$ cat config.mk
export PLATFORM = ihp-sg13g2
export DESIGN_NAME = tdc_multi_ch
export DESIGN_NICKNAME = d
export VERILOG_FILES = /design/src/rtl/tdc_multi_ch.sv
export SDC_FILE = /design/constraint.sdc
export NUM_CORES = 1
export LEC_CHECK = 0
export ABC_AREA = 1
export BUFFER_PORTS_ARGS = -buffer_cell sg13g2_buf_2
export CAP_MARGIN = 10
export CORE_UTILIZATION = 55
export DETAILED_ROUTE_END_ITERATION = 10
export PLACE_DENSITY = 0.78
export SLEW_MARGIN = 40
export SYNTH_ARGS = -nofsm -noshare
export SYNTH_HDL_FRONTEND = slang
export SYNTH_SLANG_ARGS = --single-unit
$ cat constraint.sdc
create_clock -name clk_100m -period 4.52 [get_ports clk_100m]
set_input_delay 0.904 -clock clk_100m [delete_from_list [all_inputs] [get_ports clk_100m]]
set_output_delay 0.904 -clock clk_100m [all_outputs]
set_load 0.01 [all_outputs]
$ cat src/rtl/tdc_multi_ch.sv
// ============================================================================
//  Module   : tdc_multi_ch
//  Purpose  : Multi-channel time-to-digital front end. Per-channel interval
//             counters feed a round-robin arbiter and a FWFT record FIFO.
//  Revision : 1.0  initial release
// ============================================================================
`default_nettype none

module tdc_multi_ch #(
    parameter int NUM_CH      = 4,
    parameter int CNT_W       = 24,
    parameter int FIFO_DEPTH  = 16,
    parameter int SYNC_STAGES = 2
) (
    input  logic                                clk_100m,
    input  logic                                rst_n,
    input  logic [NUM_CH-1:0]                   signal_in,
    input  logic                                enable,
    input  logic [1:0]                          edge_mode,
    output logic [CNT_W+$clog2(NUM_CH):0]       m_data,
    output logic                                m_valid,
    input  logic                                m_ready,
    output logic [$clog2(FIFO_DEPTH):0]         fifo_level,
    output logic [15:0]                         drop_cnt
);

    localparam int CH_W   = $clog2(NUM_CH);
    localparam int ADDR_W = $clog2(FIFO_DEPTH);
    localparam int LVL_W  = ADDR_W + 1;
    localparam int DATA_W = CNT_W + CH_W + 1;
    localparam logic [CNT_W-1:0] CNT_MAX = '1;
    localparam logic [CNT_W-1:0] CNT_ONE = CNT_W'(1);

    // Reset is asserted asynchronously but released on a clock edge.
    logic [1:0] r_rst_pipe;
    logic       w_rst_n;

    always_ff @(posedge clk_100m or negedge rst_n) begin
        if (!rst_n) r_rst_pipe <= 2'b00;
        else        r_rst_pipe <= {r_rst_pipe[0], 1'b1};
    end
    assign w_rst_n = r_rst_pipe[1];

    logic [NUM_CH-1:0] w_hold_v;
    logic [NUM_CH-1:0] w_hold_ovf;
    logic [NUM_CH-1:0] w_drop;
    logic [NUM_CH-1:0] w_grant;
    logic [CNT_W-1:0]  w_hold_cnt [NUM_CH];
    logic [CH_W-1:0]   w_grant_idx;
    logic [CH_W-1:0]   r_rr_ptr;
    logic              w_push;
    logic              w_pop;
    logic              w_full;
    logic              w_empty;
    logic [DATA_W-1:0] w_push_data;

    genvar c;
    generate
        for (c = 0; c < NUM_CH; c++) begin : g_ch
            logic [SYNC_STAGES-1:0] r_sync;
            logic                   r_hist;
            logic                   r_armed;
            logic                   r_ovf;
            logic [CNT_W-1:0]       r_cnt;
            logic                   r_hold_v;
            logic                   r_hold_ovf;
            logic [CNT_W-1:0]       r_hold_cnt;
            logic                   w_sync;
            logic                   w_match;
            logic                   w_edge;
            logic                   w_rec;

            assign w_sync = r_sync[SYNC_STAGES-1];

            always_comb begin
                w_match = w_sync;
                case (edge_mode)
                    2'b01:   w_match = !w_sync;
                    2'b10:   w_match = 1'b1;
                    default: w_match = w_sync;
                endcase
            end

            assign w_edge = enable && (w_sync != r_hist) && w_match;
            assign w_rec  = w_edge && r_armed;
            // A grant in the same cycle frees the slot, so only a stuck entry drops.
            assign w_drop[c] = w_rec && r_hold_v && !w_grant[c];

            always_ff @(posedge clk_100m or negedge w_rst_n) begin
                if (!w_rst_n) begin
                    r_sync <= '0;
                    r_hist <= 1'b0;
                end else begin
                    r_sync <= {r_sync[SYNC_STAGES-2:0], signal_in[c]};
                    r_hist <= w_sync;
                end
            end

            always_ff @(posedge clk_100m or negedge w_rst_n) begin
                if (!w_rst_n) begin
                    r_armed    <= 1'b0;
                    r_ovf      <= 1'b0;
                    r_cnt      <= '0;
                    r_hold_v   <= 1'b0;
                    r_hold_ovf <= 1'b0;
                    r_hold_cnt <= '0;
                end else if (!enable) begin
                    r_armed  <= 1'b0;
                    r_ovf    <= 1'b0;
                    r_cnt    <= '0;
                    r_hold_v <= 1'b0;
                end else begin
                    if (w_edge) begin
                        r_cnt   <= CNT_ONE;
                        r_ovf   <= 1'b0;
                        r_armed <= 1'b1;
                    end else if (r_cnt == CNT_MAX) begin
                        r_ovf <= 1'b1;
                    end else begin
                        r_cnt <= r_cnt + CNT_ONE;
                    end

                    if (w_rec && !w_drop[c]) begin
                        r_hold_v   <= 1'b1;
                        r_hold_ovf <= r_ovf;
                        r_hold_cnt <= r_cnt;
                    end else if (w_grant[c]) begin
                        r_hold_v <= 1'b0;
                    end
                end
            end

            assign w_hold_v[c]   = r_hold_v;
            assign w_hold_ovf[c] = r_hold_ovf;
            assign w_hold_cnt[c] = r_hold_cnt;
        end
    endgenerate

    function automatic int rr_idx(input int base, input int off);
        int s;
        s = base + off;
        if (s >= NUM_CH) s = s - NUM_CH;
        return s;
    endfunction

    always_comb begin
        w_grant     = '0;
        w_grant_idx = '0;
        w_push      = 1'b0;
        for (int i = 0; i < NUM_CH; i++) begin
            if (!w_push && !w_full && w_hold_v[rr_idx(int'(r_rr_ptr), i)]) begin
                w_push                              = 1'b1;
                w_grant[rr_idx(int'(r_rr_ptr), i)]  = 1'b1;
                w_grant_idx                         = CH_W'(rr_idx(int'(r_rr_ptr), i));
            end
        end
    end

    assign w_push_data = {w_hold_ovf[w_grant_idx], w_grant_idx, w_hold_cnt[w_grant_idx]};

    logic [16:0] w_drop_next;
    logic [15:0] r_drop_cnt;

    always_comb begin
        w_drop_next = {1'b0, r_drop_cnt};
        for (int i = 0; i < NUM_CH; i++) begin
            w_drop_next = w_drop_next + 17'(w_drop[i]);
        end
        if (w_drop_next > 17'h0FFFF) w_drop_next = 17'h0FFFF;
    end

    logic [DATA_W-1:0] r_mem [FIFO_DEPTH];
    logic [ADDR_W-1:0] r_wptr;
    logic [ADDR_W-1:0] r_rptr;
    logic [LVL_W-1:0]  r_level;

    assign w_full  = (r_level == LVL_W'(FIFO_DEPTH));
    assign w_empty = (r_level == '0);
    assign w_pop   = !w_empty && m_ready;

    always_ff @(posedge clk_100m) begin
        if (w_push) r_mem[r_wptr] <= w_push_data;
    end

    always_ff @(posedge clk_100m or negedge w_rst_n) begin
        if (!w_rst_n) begin
            r_drop_cnt <= '0;
            r_rr_ptr   <= '0;
            r_wptr     <= '0;
            r_rptr     <= '0;
            r_level    <= '0;
        end else begin
            r_drop_cnt <= w_drop_next[15:0];
            if (w_push) begin
                r_rr_ptr <= (w_grant_idx == CH_W'(NUM_CH - 1)) ? '0 : w_grant_idx + 1'b1;
                r_wptr   <= r_wptr + 1'b1;
            end
            if (w_pop) r_rptr <= r_rptr + 1'b1;
            case ({w_push, w_pop})
                2'b10:   r_level <= r_level + 1'b1;
                2'b01:   r_level <= r_level - 1'b1;
                default: r_level <= r_level;
            endcase
        end
    end

    // Head is masked while empty so the stream reads zero out of reset.
    assign m_valid    = !w_empty;
    assign m_data     = w_empty ? '0 : r_mem[r_rptr];
    assign fifo_level = r_level;
    assign drop_cnt   = r_drop_cnt;

endmodule

`default_nettype wire

==> impl_metrics.ini, run 1 <==
[logic_synthesis]
post_synth_main_area_contributors = sg13g2_dfrbpq_1 (57%), sg13g2_a21oi_1 (9.9%), sg13g2_nor2_1 (5.9%)
synth_cells = 3619
yosys_most_used_dff = sg13g2_dfrbpq_1
total_of_flip_flops_plus_latches_after_synthesis = 685
synth_seq_area_share_pct = 57.5
post_synth.cell_area_avg_um2 = 16.1
yosysWarningCount = 1
yosys.area.top_type_share_pct = 57.5
synthesized_cell_area_mm2 = 0.0584
post_synth_num_cell_types = 29
post_synth_most_frequent_cells = sg13g2_dfrbpq_1 (685), sg13g2_a21oi_1 (638), sg13g2_nor2_1 (472)
yosysMostFrequentCell = sg13g2_dfrbpq_1
post-synth-top-area-cell = sg13g2_dfrbpq_1

[timing]
period_share_pct = 81.8
drv_slew = 0
layout_min_cycle_time_ps = 3700
final_hold_fails = 0
setup_viol = 0
fin_worst_hold_slack_ps = 196
tightest_slew_ps = 638
fanout_violations = 1
rsz_0062_raised_after_global_routing = false
relative_slew_margins_pct = 74.6
achievable-frequency_mhz = 270
setup_tns_ps = 0
clock-skew-final_ps = 16.4

[pwr]
cellPowerDensity_mw_per_mm2 = 371
power_report.internal_total_mw = 17.4
leakagePower_nw = 2710
peak_supply_drop_mv = 6.62
power_frac_comb_pct = 31.0
seq_power_share_pct = 47.3
switch_share_pct = 30.7
clkPwrFrac_pct = 21.7
power_switching_mw = 7.72

[cells_and_area]
antenna_cells_inserted = 0
num-nets-final = 4339
layout-area-overhead-vs-synth_pct = 16.2
drive_gt1_share_pct = 7.38
fillCellCount = 5054
postLayoutCoreUtil_pct = 64.9

[status]
failed_checks = fanout limit
status = finished with violations

[cts]
postCtsResizedCells = 0
tritoncts_num_sinks = 685
ctsLongestPathBuffers = 3
clock_pin_slew_reported_for_the_worst_setup_and_hold_paths_after_clock_tree_synthesis_ps = 20
cts_post_setup_buffers_inserted = 0
insertion_delay_ps = 350
numCtsBuffers = 103
ctsHtreeMaxLevel = 4
holdBufCountCts = 0
clock_tree_from_tritoncts = done
cts_root_buf = sg13g2_buf_16

[drt]
dr_wl_metal4_um = 4510
routed_wirelength_um = 113000
first_iter_violations = 1429
wl_metal3_um = 49600
drc = 0
drt_first_pass_iters = 5
via_per_inst = 6.07
wire_per_inst_um = 26.1
detail-route-antenna-nets = 0
via_count = 26300
wire_length_the_detailed_router_placed_on_metal2_um = 59200

[floorplan]
coreArea_mm2 = 0.105
nWellTaps = 0
rows = 85
die_area_mm2 = 0.130
starting_density_pct = 55.8
io-pin-count = 59
die_width_um = 361
height_of_the_die_um = 361

[global_route]
antenna_violations_before_repair = 0
grtUsageTotal_pct = 11.2
first_global_vias = 26200
globalRouteOverflowTotal = 0
grt_max_degree = 17
first_pass_grt_wire_length_um = 177000

[setup_path]
critical_path.max_stage_delay_ps = 280
timing.rr.start = r_rr_ptr[1]
critPathMostFrequentCell = sg13g2_a21oi_1
rrSetupSlack_ps = 930
end_kind = flop
reg2reg_depth = 26
crit_slowest_cell = sg13g2_nand3_1
worst-path-buf-inv = 2
path_delay_family = simple AND/OR/NAND/NOR gates
critPathRequiredTime_ps = 4740
crit-reg2reg-capture = drop_cnt[4]
crit_arrival_ps = 3920
timing.critical_path.fanout_max = 8
timing.setup.critical_path_class = input port to flop
crit_path_cell_trace = buf_2 > xor2_1 > a21oi_1 > a21oi_1 > nor2_1 > nor3_1 > nand4_1 > nand2_1 > nand2_1 > a21oi_1 > a21oi_1 > nor2b_1 > nor2b_2 > nor3_2 > nand4_1 > nor3_2 > nand4_1 > nor3_2 > nand3_1 > buf_1 > nand2_1
crit_path_start_kind = input port

[run]
cap_violations = 0

[worst_hold_path]
hold_path_startpoint = g_ch[0].r_sync[0]
min_delay_worst_endpoint = g_ch[0].r_sync[1]
timing.hold.worst.class = flop to flop
worstHoldPathCells = 0

[placed_design]
globalplace.congestion = 0.483
post-dp-hpwl_um = 84900
port_buffers = 58
area by class of cell:
cell class / count / area, um^2 / area share [%]
tie cells: 433 / 3140 / 4.63
repair buffers: 464 / 3480 / 5.13
clock buffers: 114 / 5150 / 7.59
flip-flops and latches: 685 / 33600 / 49.5
inverters: 232 / 1360 / 2.00
multi-input cells: 2410 / 21100 / 31.2
per-layer routing:
metal / GRT usage, % / part of all wire (%) / up-vias
Metal4: 0.123 / 4.0 / 2
Metal2: 28.2 / 52 / 12100
Metal3: 17.7 / 44 / 725
Metal5: 0 / 0.0079 / -
Metal1: - / - / 13500
placed cells by master, fill, tap and decap left out:
master / instances
sg13g2_buf_16: 113
sg13g2_xnor2_1: 38
sg13g2_nand4_1: 5
sg13g2_o21ai_1: 247
sg13g2_buf_2: 59
sg13g2_nand3_1: 281
sg13g2_nor2_2: 68
sg13g2_buf_1: 404
sg13g2_nand2_1: 312
sg13g2_nor2b_1: 9
sg13g2_nor3_2: 7
sg13g2_and2_1: 3
sg13g2_mux2_1: 9
sg13g2_buf_4: 1
sg13g2_xor2_1: 2
sg13g2_a21oi_1: 638
sg13g2_nor2b_2: 1
sg13g2_a22oi_1: 49
sg13g2_tiehi: 433
sg13g2_inv_2: 52
sg13g2_buf_8: 1
sg13g2_nor3_1: 10
sg13g2_dfrbpq_1: 684
sg13g2_nor2_1: 472
sg13g2_nand2b_1: 219
sg13g2_dfrbpq_2: 1
sg13g2_inv_1: 180
sg13g2_a21oi_2: 3
sg13g2_nand2_2: 14
sg13g2_a21o_1: 23
state kept, by name, summed over array words and instances, names as in the netlist:
register and flops:
r_mem 432, g_ch.r_cnt 96, g_ch.r_hold_cnt 96, drop_cnt 16
g_ch.r_sync 8, fifo_level 5, g_ch.r_armed 4, g_ch.r_hist 4
g_ch.r_hold_ovf 4, g_ch.r_hold_v 4, g_ch.r_ovf 4, r_rptr 4
r_wptr 4, r_rr_ptr 2, r_rst_pipe 2
cell families (layout without fill, tap and decap cells):
logic type             after synthesis  count (layout)  share of synthesized area (%)
flip-flops                         685             685                           57.5
AND/OR/NAND/NOR                   1401            1401                           19.7
XOR/XNOR                            40              40                          0.994
AO/OA/AOI/OAI                      960             960                           15.2
other                                1             433                         0.0124
buffers and inverters              523             810                           6.31
multiplexers                         9               9                          0.280
power by group through the flow:
| stage | Sequential (mW) | Combinational (mW) | Clock [mW] |
|---|---|---|---|
| global placement | 11.9 | 7.50 | 0 |
| CTS | 11.9 | 7.78 | 5.47 |
| floorplan | 11.7 | 5.14 | 0 |
| finish | 11.9 | 7.80 | 5.45 |
| detailed placement | 11.9 | 7.69 | 0 |
| global route | 12.0 | 8.73 | 5.69 |
metrics by stage:
step           instances  area, um^2  worst slack (ps)  power (mW)
4_1_cts             4338       67800               850        25.1
5_1_grt             4338       67800               407        26.5
3_3_place_gp        4224       62700               557        19.4
2_1_floorplan       4051       61500              1350        16.9
6_report            4338       67800               822        25.1
3_5_place_dp        4224       62700               454        19.6
worst max-delay path by stage:
| stage | endpoint | startpoint | slack [ps] | depth (start not counted) |
|---|---|---|---|---|
| floorplan | drop_cnt[5] | edge_mode[1] | 1350 | 23 |
| global placement | drop_cnt[10] | edge_mode[0] | 560 | 21 |
| detailed placement | drop_cnt[5] | edge_mode[0] | 450 | 21 |
| CTS | drop_cnt[5] | edge_mode[0] | 850 | 21 |
| global route | drop_cnt[4] | r_rr_ptr[1] | 410 | 26 |
| finish | drop_cnt[4] | edge_mode[0] | 820 | 21 |
(Power assumes the default switching activity.)
==> run 2: changes to the inputs <==
==> constraint.sdc (replaced) <==
create_clock -name clk_100m -period 3 [get_ports clk_100m]
set_input_delay 0.6 -clock clk_100m [delete_from_list [all_inputs] [get_ports clk_100m]]
set_output_delay 0.6 -clock clk_100m [all_outputs]
set_load 0.01 [all_outputs]
==> run 2 against run 1 <==
Global-route usage grew 0.33 points. Sequential cell count is the same. Combinational power grew 59%. First-iteration DRC count grew 10%. Via count grew 4.6%. Register-to-register slack lost 1100 ps. The flow finishes with violations (fanout limit, setup timing). Cell count grew 5.3%. Sequential power grew 50%. Critical endpoint is now g_ch[1].r_cnt[13]. Clock-buffer cell count is the same.
==> impl_metrics.ini, run 2 (synthesis results as in run 1) <==
[timing]
setup_viol = 25
clock-skew-final_ps = 14.4
tightest_slew_ps = 504
layout_min_cycle_time_ps = 3130
rsz_0062_raised_after_global_routing = true
fanout_violations = 1
achievable-frequency_mhz = 320
final_critical_path_setup_slack_ps = -127
period_share_pct = 104
fin_worst_hold_slack_ps = 196
drv_slew = 0
relative_slew_margins_pct = 79.9
final_hold_fails = 0

[pwr]
power_frac_comb_pct = 32.1
clkPwrFrac_pct = 21.3
power_report.internal_total_mw = 26.5
peak_supply_drop_mv = 15.7
post-layout-total-power_mw = 38.5
cellPowerDensity_mw_per_mm2 = 550
power_switching_mw = 12.0
seq_power_share_pct = 46.5
leakagePower_nw = 2620
switch_share_pct = 31.1

[floorplan]
coreArea_mm2 = 0.105
io-pin-count = 59
rows = 85
starting_density_pct = 55.8
nWellTaps = 0
die_width_um = 361
height_of_the_die_um = 361
die_area_mm2 = 0.130

[global_route]
grtUsageTotal_pct = 11.6
first_global_vias = 26500
antenna_violations_before_repair = 0
first_pass_grt_wire_length_um = 181000
grt_max_degree = 17
globalRouteOverflowTotal = 0

[setup_path]
crit_path_start_kind = flop
end_kind = flop
timing.rr.start = g_ch[1].r_cnt[1]
crit_arrival_ps = 3340
crit-reg2reg-capture = g_ch[1].r_cnt[13]
timing.setup.critical_path_class = flop to flop
reg2reg_depth = 39
crit_slowest_cell = sg13g2_dfrbpq_2
critPathMostFrequentCell = sg13g2_buf_1
timing.critical_path.fanout_max = 3
rrSetupSlack_ps = -130
critPathRequiredTime_ps = 3210
critical_path.max_stage_delay_ps = 190

[cts]
insertion_delay_ps = 350
clock_tree_from_tritoncts = done
clock_pin_slew_reported_for_the_worst_setup_and_hold_paths_after_clock_tree_synthesis_ps = 20
ctsHtreeMaxLevel = 4
numCtsBuffers = 103
ctsLongestPathBuffers = 3
cts_root_buf = sg13g2_buf_16
tritoncts_num_sinks = 685
holdBufCountCts = 0

[cells_and_area]
postLayoutCoreUtil_pct = 67.0
num-nets-final = 4569
fillCellCount = 4877
antenna_cells_inserted = 0
most_frequent_standard_cell_in_the_layout_excluding_fill_and_tap_cells = sg13g2_dfrbpq_1
layout.cells.most_common_list = sg13g2_dfrbpq_1 (674), sg13g2_a21oi_1 (618), sg13g2_buf_1 (573)
flip_flop_count_of_the_largest_register_after_layout = 432
largestRegisters = r_mem: 432 flops, g_ch.r_cnt: 96 flops, g_ch.r_hold_cnt: 96 flops
design_area_mm2 = 0.0701
layout-area-overhead-vs-synth_pct = 20.0
drive_gt1_share_pct = 9.76
top_register = r_mem
final_cell_count_no_fill = 4568

[drt]
wire_length_the_detailed_router_placed_on_metal2_um = 62500
routed_wirelength_um = 120000
via_count = 27500
first_iter_violations = 1578
via_per_inst = 6.03
drc = 0
drt_first_pass_iters = 5
detail-route-antenna-nets = 0
dr_wl_metal4_um = 5970
wire_per_inst_um = 26.3
wl_metal3_um = 51800

[placed_design]
dpl.cell_count = 4279
globalplace.congestion = 0.483
post-dp-hpwl_um = 87000
dpl_cell_area_mm2 = 0.0633
port_buffers = 58

[run]
cap_violations = 0

[worst_hold_path]
min_delay_worst_endpoint = g_ch[2].r_sync[1]
hold_path_startpoint = g_ch[2].r_sync[0]
worstHoldPathCells = 0
timing.hold.worst.class = flop to flop

[status]
failed_checks = fanout limit, setup timing
status = finished with violations
-- run 2: how the worst max path moves through the flow --
| stage | cells after the start | startpoint | slack [ps] | endpoint |
|---|---|---|---|---|
| after detailed placement | 39 | g_ch[0].r_cnt[1] | -90 | g_ch[0].r_cnt[18] |
| after CTS | 39 | g_ch[0].r_cnt[1] | 9 | g_ch[0].r_cnt[18] |
| after global placement | 21 | edge_mode[0] | -10 | drop_cnt[11] |
| final | 39 | g_ch[1].r_cnt[1] | -130 | g_ch[1].r_cnt[13] |
| after floorplan | 23 | edge_mode[1] | 130 | drop_cnt[5] |
| after global routing | 39 | g_ch[1].r_cnt[1] | -360 | g_ch[1].r_cnt[13] |
-- run 2: cell type report --
class,instances,area [um^2],share of cell area [%]
tie,433,3140,4.49
sequential,685,33600,47.9
timing repair buffer,694,5470,7.81
clock buffer,114,5150,7.35
inverter,232,1410,2.01
multi-input combinational,2410,21300,30.4
-- run 2: timing repair --
action / in CTS / in global routing
setup endpoints to repair: 45 / 166
hold endpoints to repair: 0 / 0
pin swaps: 10 / 73
setup buffers: 45 / 141
resized for setup: 6 / 88
-- run 2: worst max-delay path: cells and delay by family (launching register included) --
family / cells / cell delay (ps)
AOI/OAI and AO/OA: 2 / 160
buffers and inverters: 26 / 1710
DFF: 1 / 190
and+or+nand+nor: 11 / 930
-- run 2: power groups by stage --
| stage | combinational [mW] | clock, mW | sequential [mW] |
|---|---|---|---|
| after detailed placement | 12.1 | 0 | 18.0 |
| final | 12.4 | 8.22 | 17.9 |
| after CTS | 12.2 | 8.24 | 17.9 |
| after global routing | 13.8 | 8.55 | 18.1 |
| after floorplan | 7.74 | 0 | 17.7 |
| after global placement | 11.7 | 0 | 17.9 |
-- run 2: metal layers --
| metal | global-route usage (%) | share of wire, % | vias to the layer above |
|---|---|---|---|
| Metal3 | 18.0 | 43 | 917 |
| Metal4 | 0.487 | 5.0 | 9 |
| Metal1 | - | - | 14000 |
| Metal5 | 0 | 0.036 | - |
| Metal2 | 28.9 | 52 | 12700 |
-- run 2: stage by stage --
step           TNS, ps  setup slack (ps)
6_report         -1390              -127
3_5_place_dp     -2720             -85.3
4_1_cts              0              9.27
5_1_grt         -18000              -361
3_3_place_gp     -99.5             -10.6
2_1_floorplan        0               132
==> run 3: changes to the inputs <==
--- a/config.mk
+++ b/config.mk
@@ -11,7 +11,9 @@
 export CORE_UTILIZATION = 55
 export DETAILED_ROUTE_END_ITERATION = 10
 export PLACE_DENSITY = 0.78
+export RECOVER_POWER = 50
 export SLEW_MARGIN = 40
 export SYNTH_ARGS = -nofsm -noshare
 export SYNTH_HDL_FRONTEND = slang
 export SYNTH_SLANG_ARGS = --single-unit
+export TNS_END_PERCENT = 5
==> run 3 against run 2 <==
The flow still finishes with violations (fanout limit, setup timing). Sequential cell count did not move. Worst setup slack improved by 49 ps. Combinational power barely moved. Cell count fell by 1.1%. Critical path depth rose by 2. Sequential share of layout area rose by 0.39 points. Hold slack barely moved. Largest cell class unchanged.
==> impl_metrics.ini, run 3 (synthesis results as in run 1) <==
[status]
status = finished with violations
failed_checks = fanout limit, setup timing

[cells_and_area]
drive_gt1_share_pct = 8.52
final_cell_count_no_fill = 4517
layout-area-overhead-vs-synth_pct = 19.0
fillCellCount = 4945
flip_flop_count_of_the_largest_register_after_layout = 432
top_register = r_mem
postLayoutCoreUtil_pct = 66.5
num-nets-final = 4518
design_area_mm2 = 0.0695
antenna_cells_inserted = 0
largestRegisters = r_mem: 432 flops, g_ch.r_cnt: 96 flops, g_ch.r_hold_cnt: 96 flops
most_frequent_standard_cell_in_the_layout_excluding_fill_and_tap_cells = sg13g2_dfrbpq_1
layout.cells.most_common_list = sg13g2_dfrbpq_1 (676), sg13g2_a21oi_1 (627), sg13g2_buf_1 (562)

[setup_path]
crit_slowest_cell = sg13g2_dfrbpq_2
end_kind = flop
rrSetupSlack_ps = -80
crit_path_start_kind = flop
critPathMostFrequentCell = sg13g2_nor2_2
critPathRequiredTime_ps = 3210
crit_arrival_ps = 3290
timing.setup.critical_path_class = flop to flop
timing.critical_path.fanout_max = 8
critical_path.max_stage_delay_ps = 190

[pwr]
cellPowerDensity_mw_per_mm2 = 552
leakagePower_nw = 2640
peak_supply_drop_mv = 15.7
post-layout-total-power_mw = 38.4
switch_share_pct = 31.1
power_switching_mw = 11.9
power_report.internal_total_mw = 26.4
seq_power_share_pct = 46.7
power_frac_comb_pct = 31.9
clkPwrFrac_pct = 21.4

[cts]
clock_pin_slew_reported_for_the_worst_setup_and_hold_paths_after_clock_tree_synthesis_ps = 20
numCtsBuffers = 103
ctsLongestPathBuffers = 3
ctsHtreeMaxLevel = 4
holdBufCountCts = 0
clock_tree_from_tritoncts = done
insertion_delay_ps = 350
cts_root_buf = sg13g2_buf_16
tritoncts_num_sinks = 685

[timing]
tightest_slew_ps = 517
relative_slew_margins_pct = 79.4
final_critical_path_setup_slack_ps = -78.1
achievable-frequency_mhz = 325
final_hold_fails = 0
setup_viol = 31
clock-skew-final_ps = 12.7
rsz_0062_raised_after_global_routing = true
period_share_pct = 103
layout_min_cycle_time_ps = 3080
drv_slew = 0
fanout_violations = 1

[drt]
drc = 0
via_per_inst = 6.04
wire_per_inst_um = 26.3
routed.top_layer = Metal5
dr_wl_metal4_um = 5360
detail-route-antenna-nets = 0
routed_wirelength_um = 119000
via_count = 27300
wl_metal3_um = 51200
first_iter_violations = 1528
wire_length_the_detailed_router_placed_on_metal2_um = 62000
drt_first_pass_iters = 5

[global_route]
first_pass_grt_wire_length_um = 181000
grtUsageTotal_pct = 11.6
globalRouteOverflowTotal = 0
antenna_violations_before_repair = 0
first_global_vias = 26500
grt_max_degree = 17

[run]
cap_violations = 0

[floorplan]
nWellTaps = 0
height_of_the_die_um = 361
die_area_mm2 = 0.130
coreArea_mm2 = 0.105
starting_density_pct = 55.8
rows = 85
die_width_um = 361
io-pin-count = 59

[placed_design]
dpl_cell_area_mm2 = 0.0633
detailedPlace.worstSlack_ps = -85.3
port_buffers = 58
globalplace.congestion = 0.483
post-dp-hpwl_um = 87000
dpl.cell_count = 4279

[worst_hold_path]
timing.hold.worst.class = flop to flop
[run 3: changes by cell type in the layout (fill, tap and decap cells not counted), moves of 3 or more]
cell,delta
sg13g2_a21oi_2,-9
sg13g2_buf_8,-3
sg13g2_a21oi_1,+9
sg13g2_nand2_1,+4
sg13g2_buf_1,-11
sg13g2_buf_2,-39
sg13g2_nor2_1,+3
sg13g2_nor2_2,-3
sg13g2_nand2_2,-4
[run 3: final timing paths]
| kind | from | endpoint | cells after the start |
|---|---|---|---|
| max | g_ch[1].r_cnt[1] | g_ch[1].r_cnt[16] | 41 |
| max reg2reg | g_ch[1].r_cnt[1] | g_ch[1].r_cnt[16] | 41 |
| min reg2reg | g_ch[2].r_sync[0] | g_ch[2].r_sync[1] | 0 |
| min | g_ch[2].r_sync[0] | g_ch[2].r_sync[1] | 0 |
| min in group asynchronous | r_rst_pipe[1] | g_ch[0].r_armed | 0 |
| max in group asynchronous | r_rst_pipe[1] | g_ch[1].r_cnt[2] | 4 |
[run 3: per-stage QoR]
stage,hold WS (ps),setup TNS (ps)
2_1_floorplan,184,0
3_3_place_gp,190,-99.5
3_5_place_dp,188,-2720
4_1_cts,200,-22.9
5_1_grt,205,-20880
6_report,196,-1260
[run 3: what timing repair did]
item,CTS,global route
cloned,0,0
resized for setup,5,64
hold endpoints to repair,0,0
pin swaps,7,69
setup buffers,43,90
setup endpoints to repair,45,166
[run 3: power by group through the flow]
stage / Clock, mW / Combinational (mW) / Sequential (mW)
2_1_floorplan: 0 / 7.74 / 17.7
3_3_place_gp: 0 / 11.7 / 17.9
3_5_place_dp: 0 / 12.1 / 18.0
4_1_cts: 8.24 / 12.2 / 17.9
5_1_grt: 8.55 / 13.7 / 18.1
6_report: 8.22 / 12.2 / 17.9
[run 3: routing by layer]
layer | vias to the layer above | GRT usage (%)
Metal5 | - | 0
Metal4 | 11 | 0.487
Metal3 | 880 | 18.0
Metal2 | 12500 | 28.8
Metal1 | 13900 | -
[run 3: final cells by class]
type                       count  area (um^2)  share of cell area, %
tie                          433         3140                   4.52
sequential                   685        33600                   48.3
inverter                     232         1400                   2.01
timing repair buffer         643         5000                   7.19
clock buffer                 114         5150                   7.41
multi-input combinational   2410        21200                   30.5
[run 3: critical path: cells and delay by family, from the launching register on]
kind	cells	cell delay, ps
DFF	1	190
and+or+nand+nor	23	1940
AOI/OAI and AO/OA	1	40
buffers and inverters	17	760
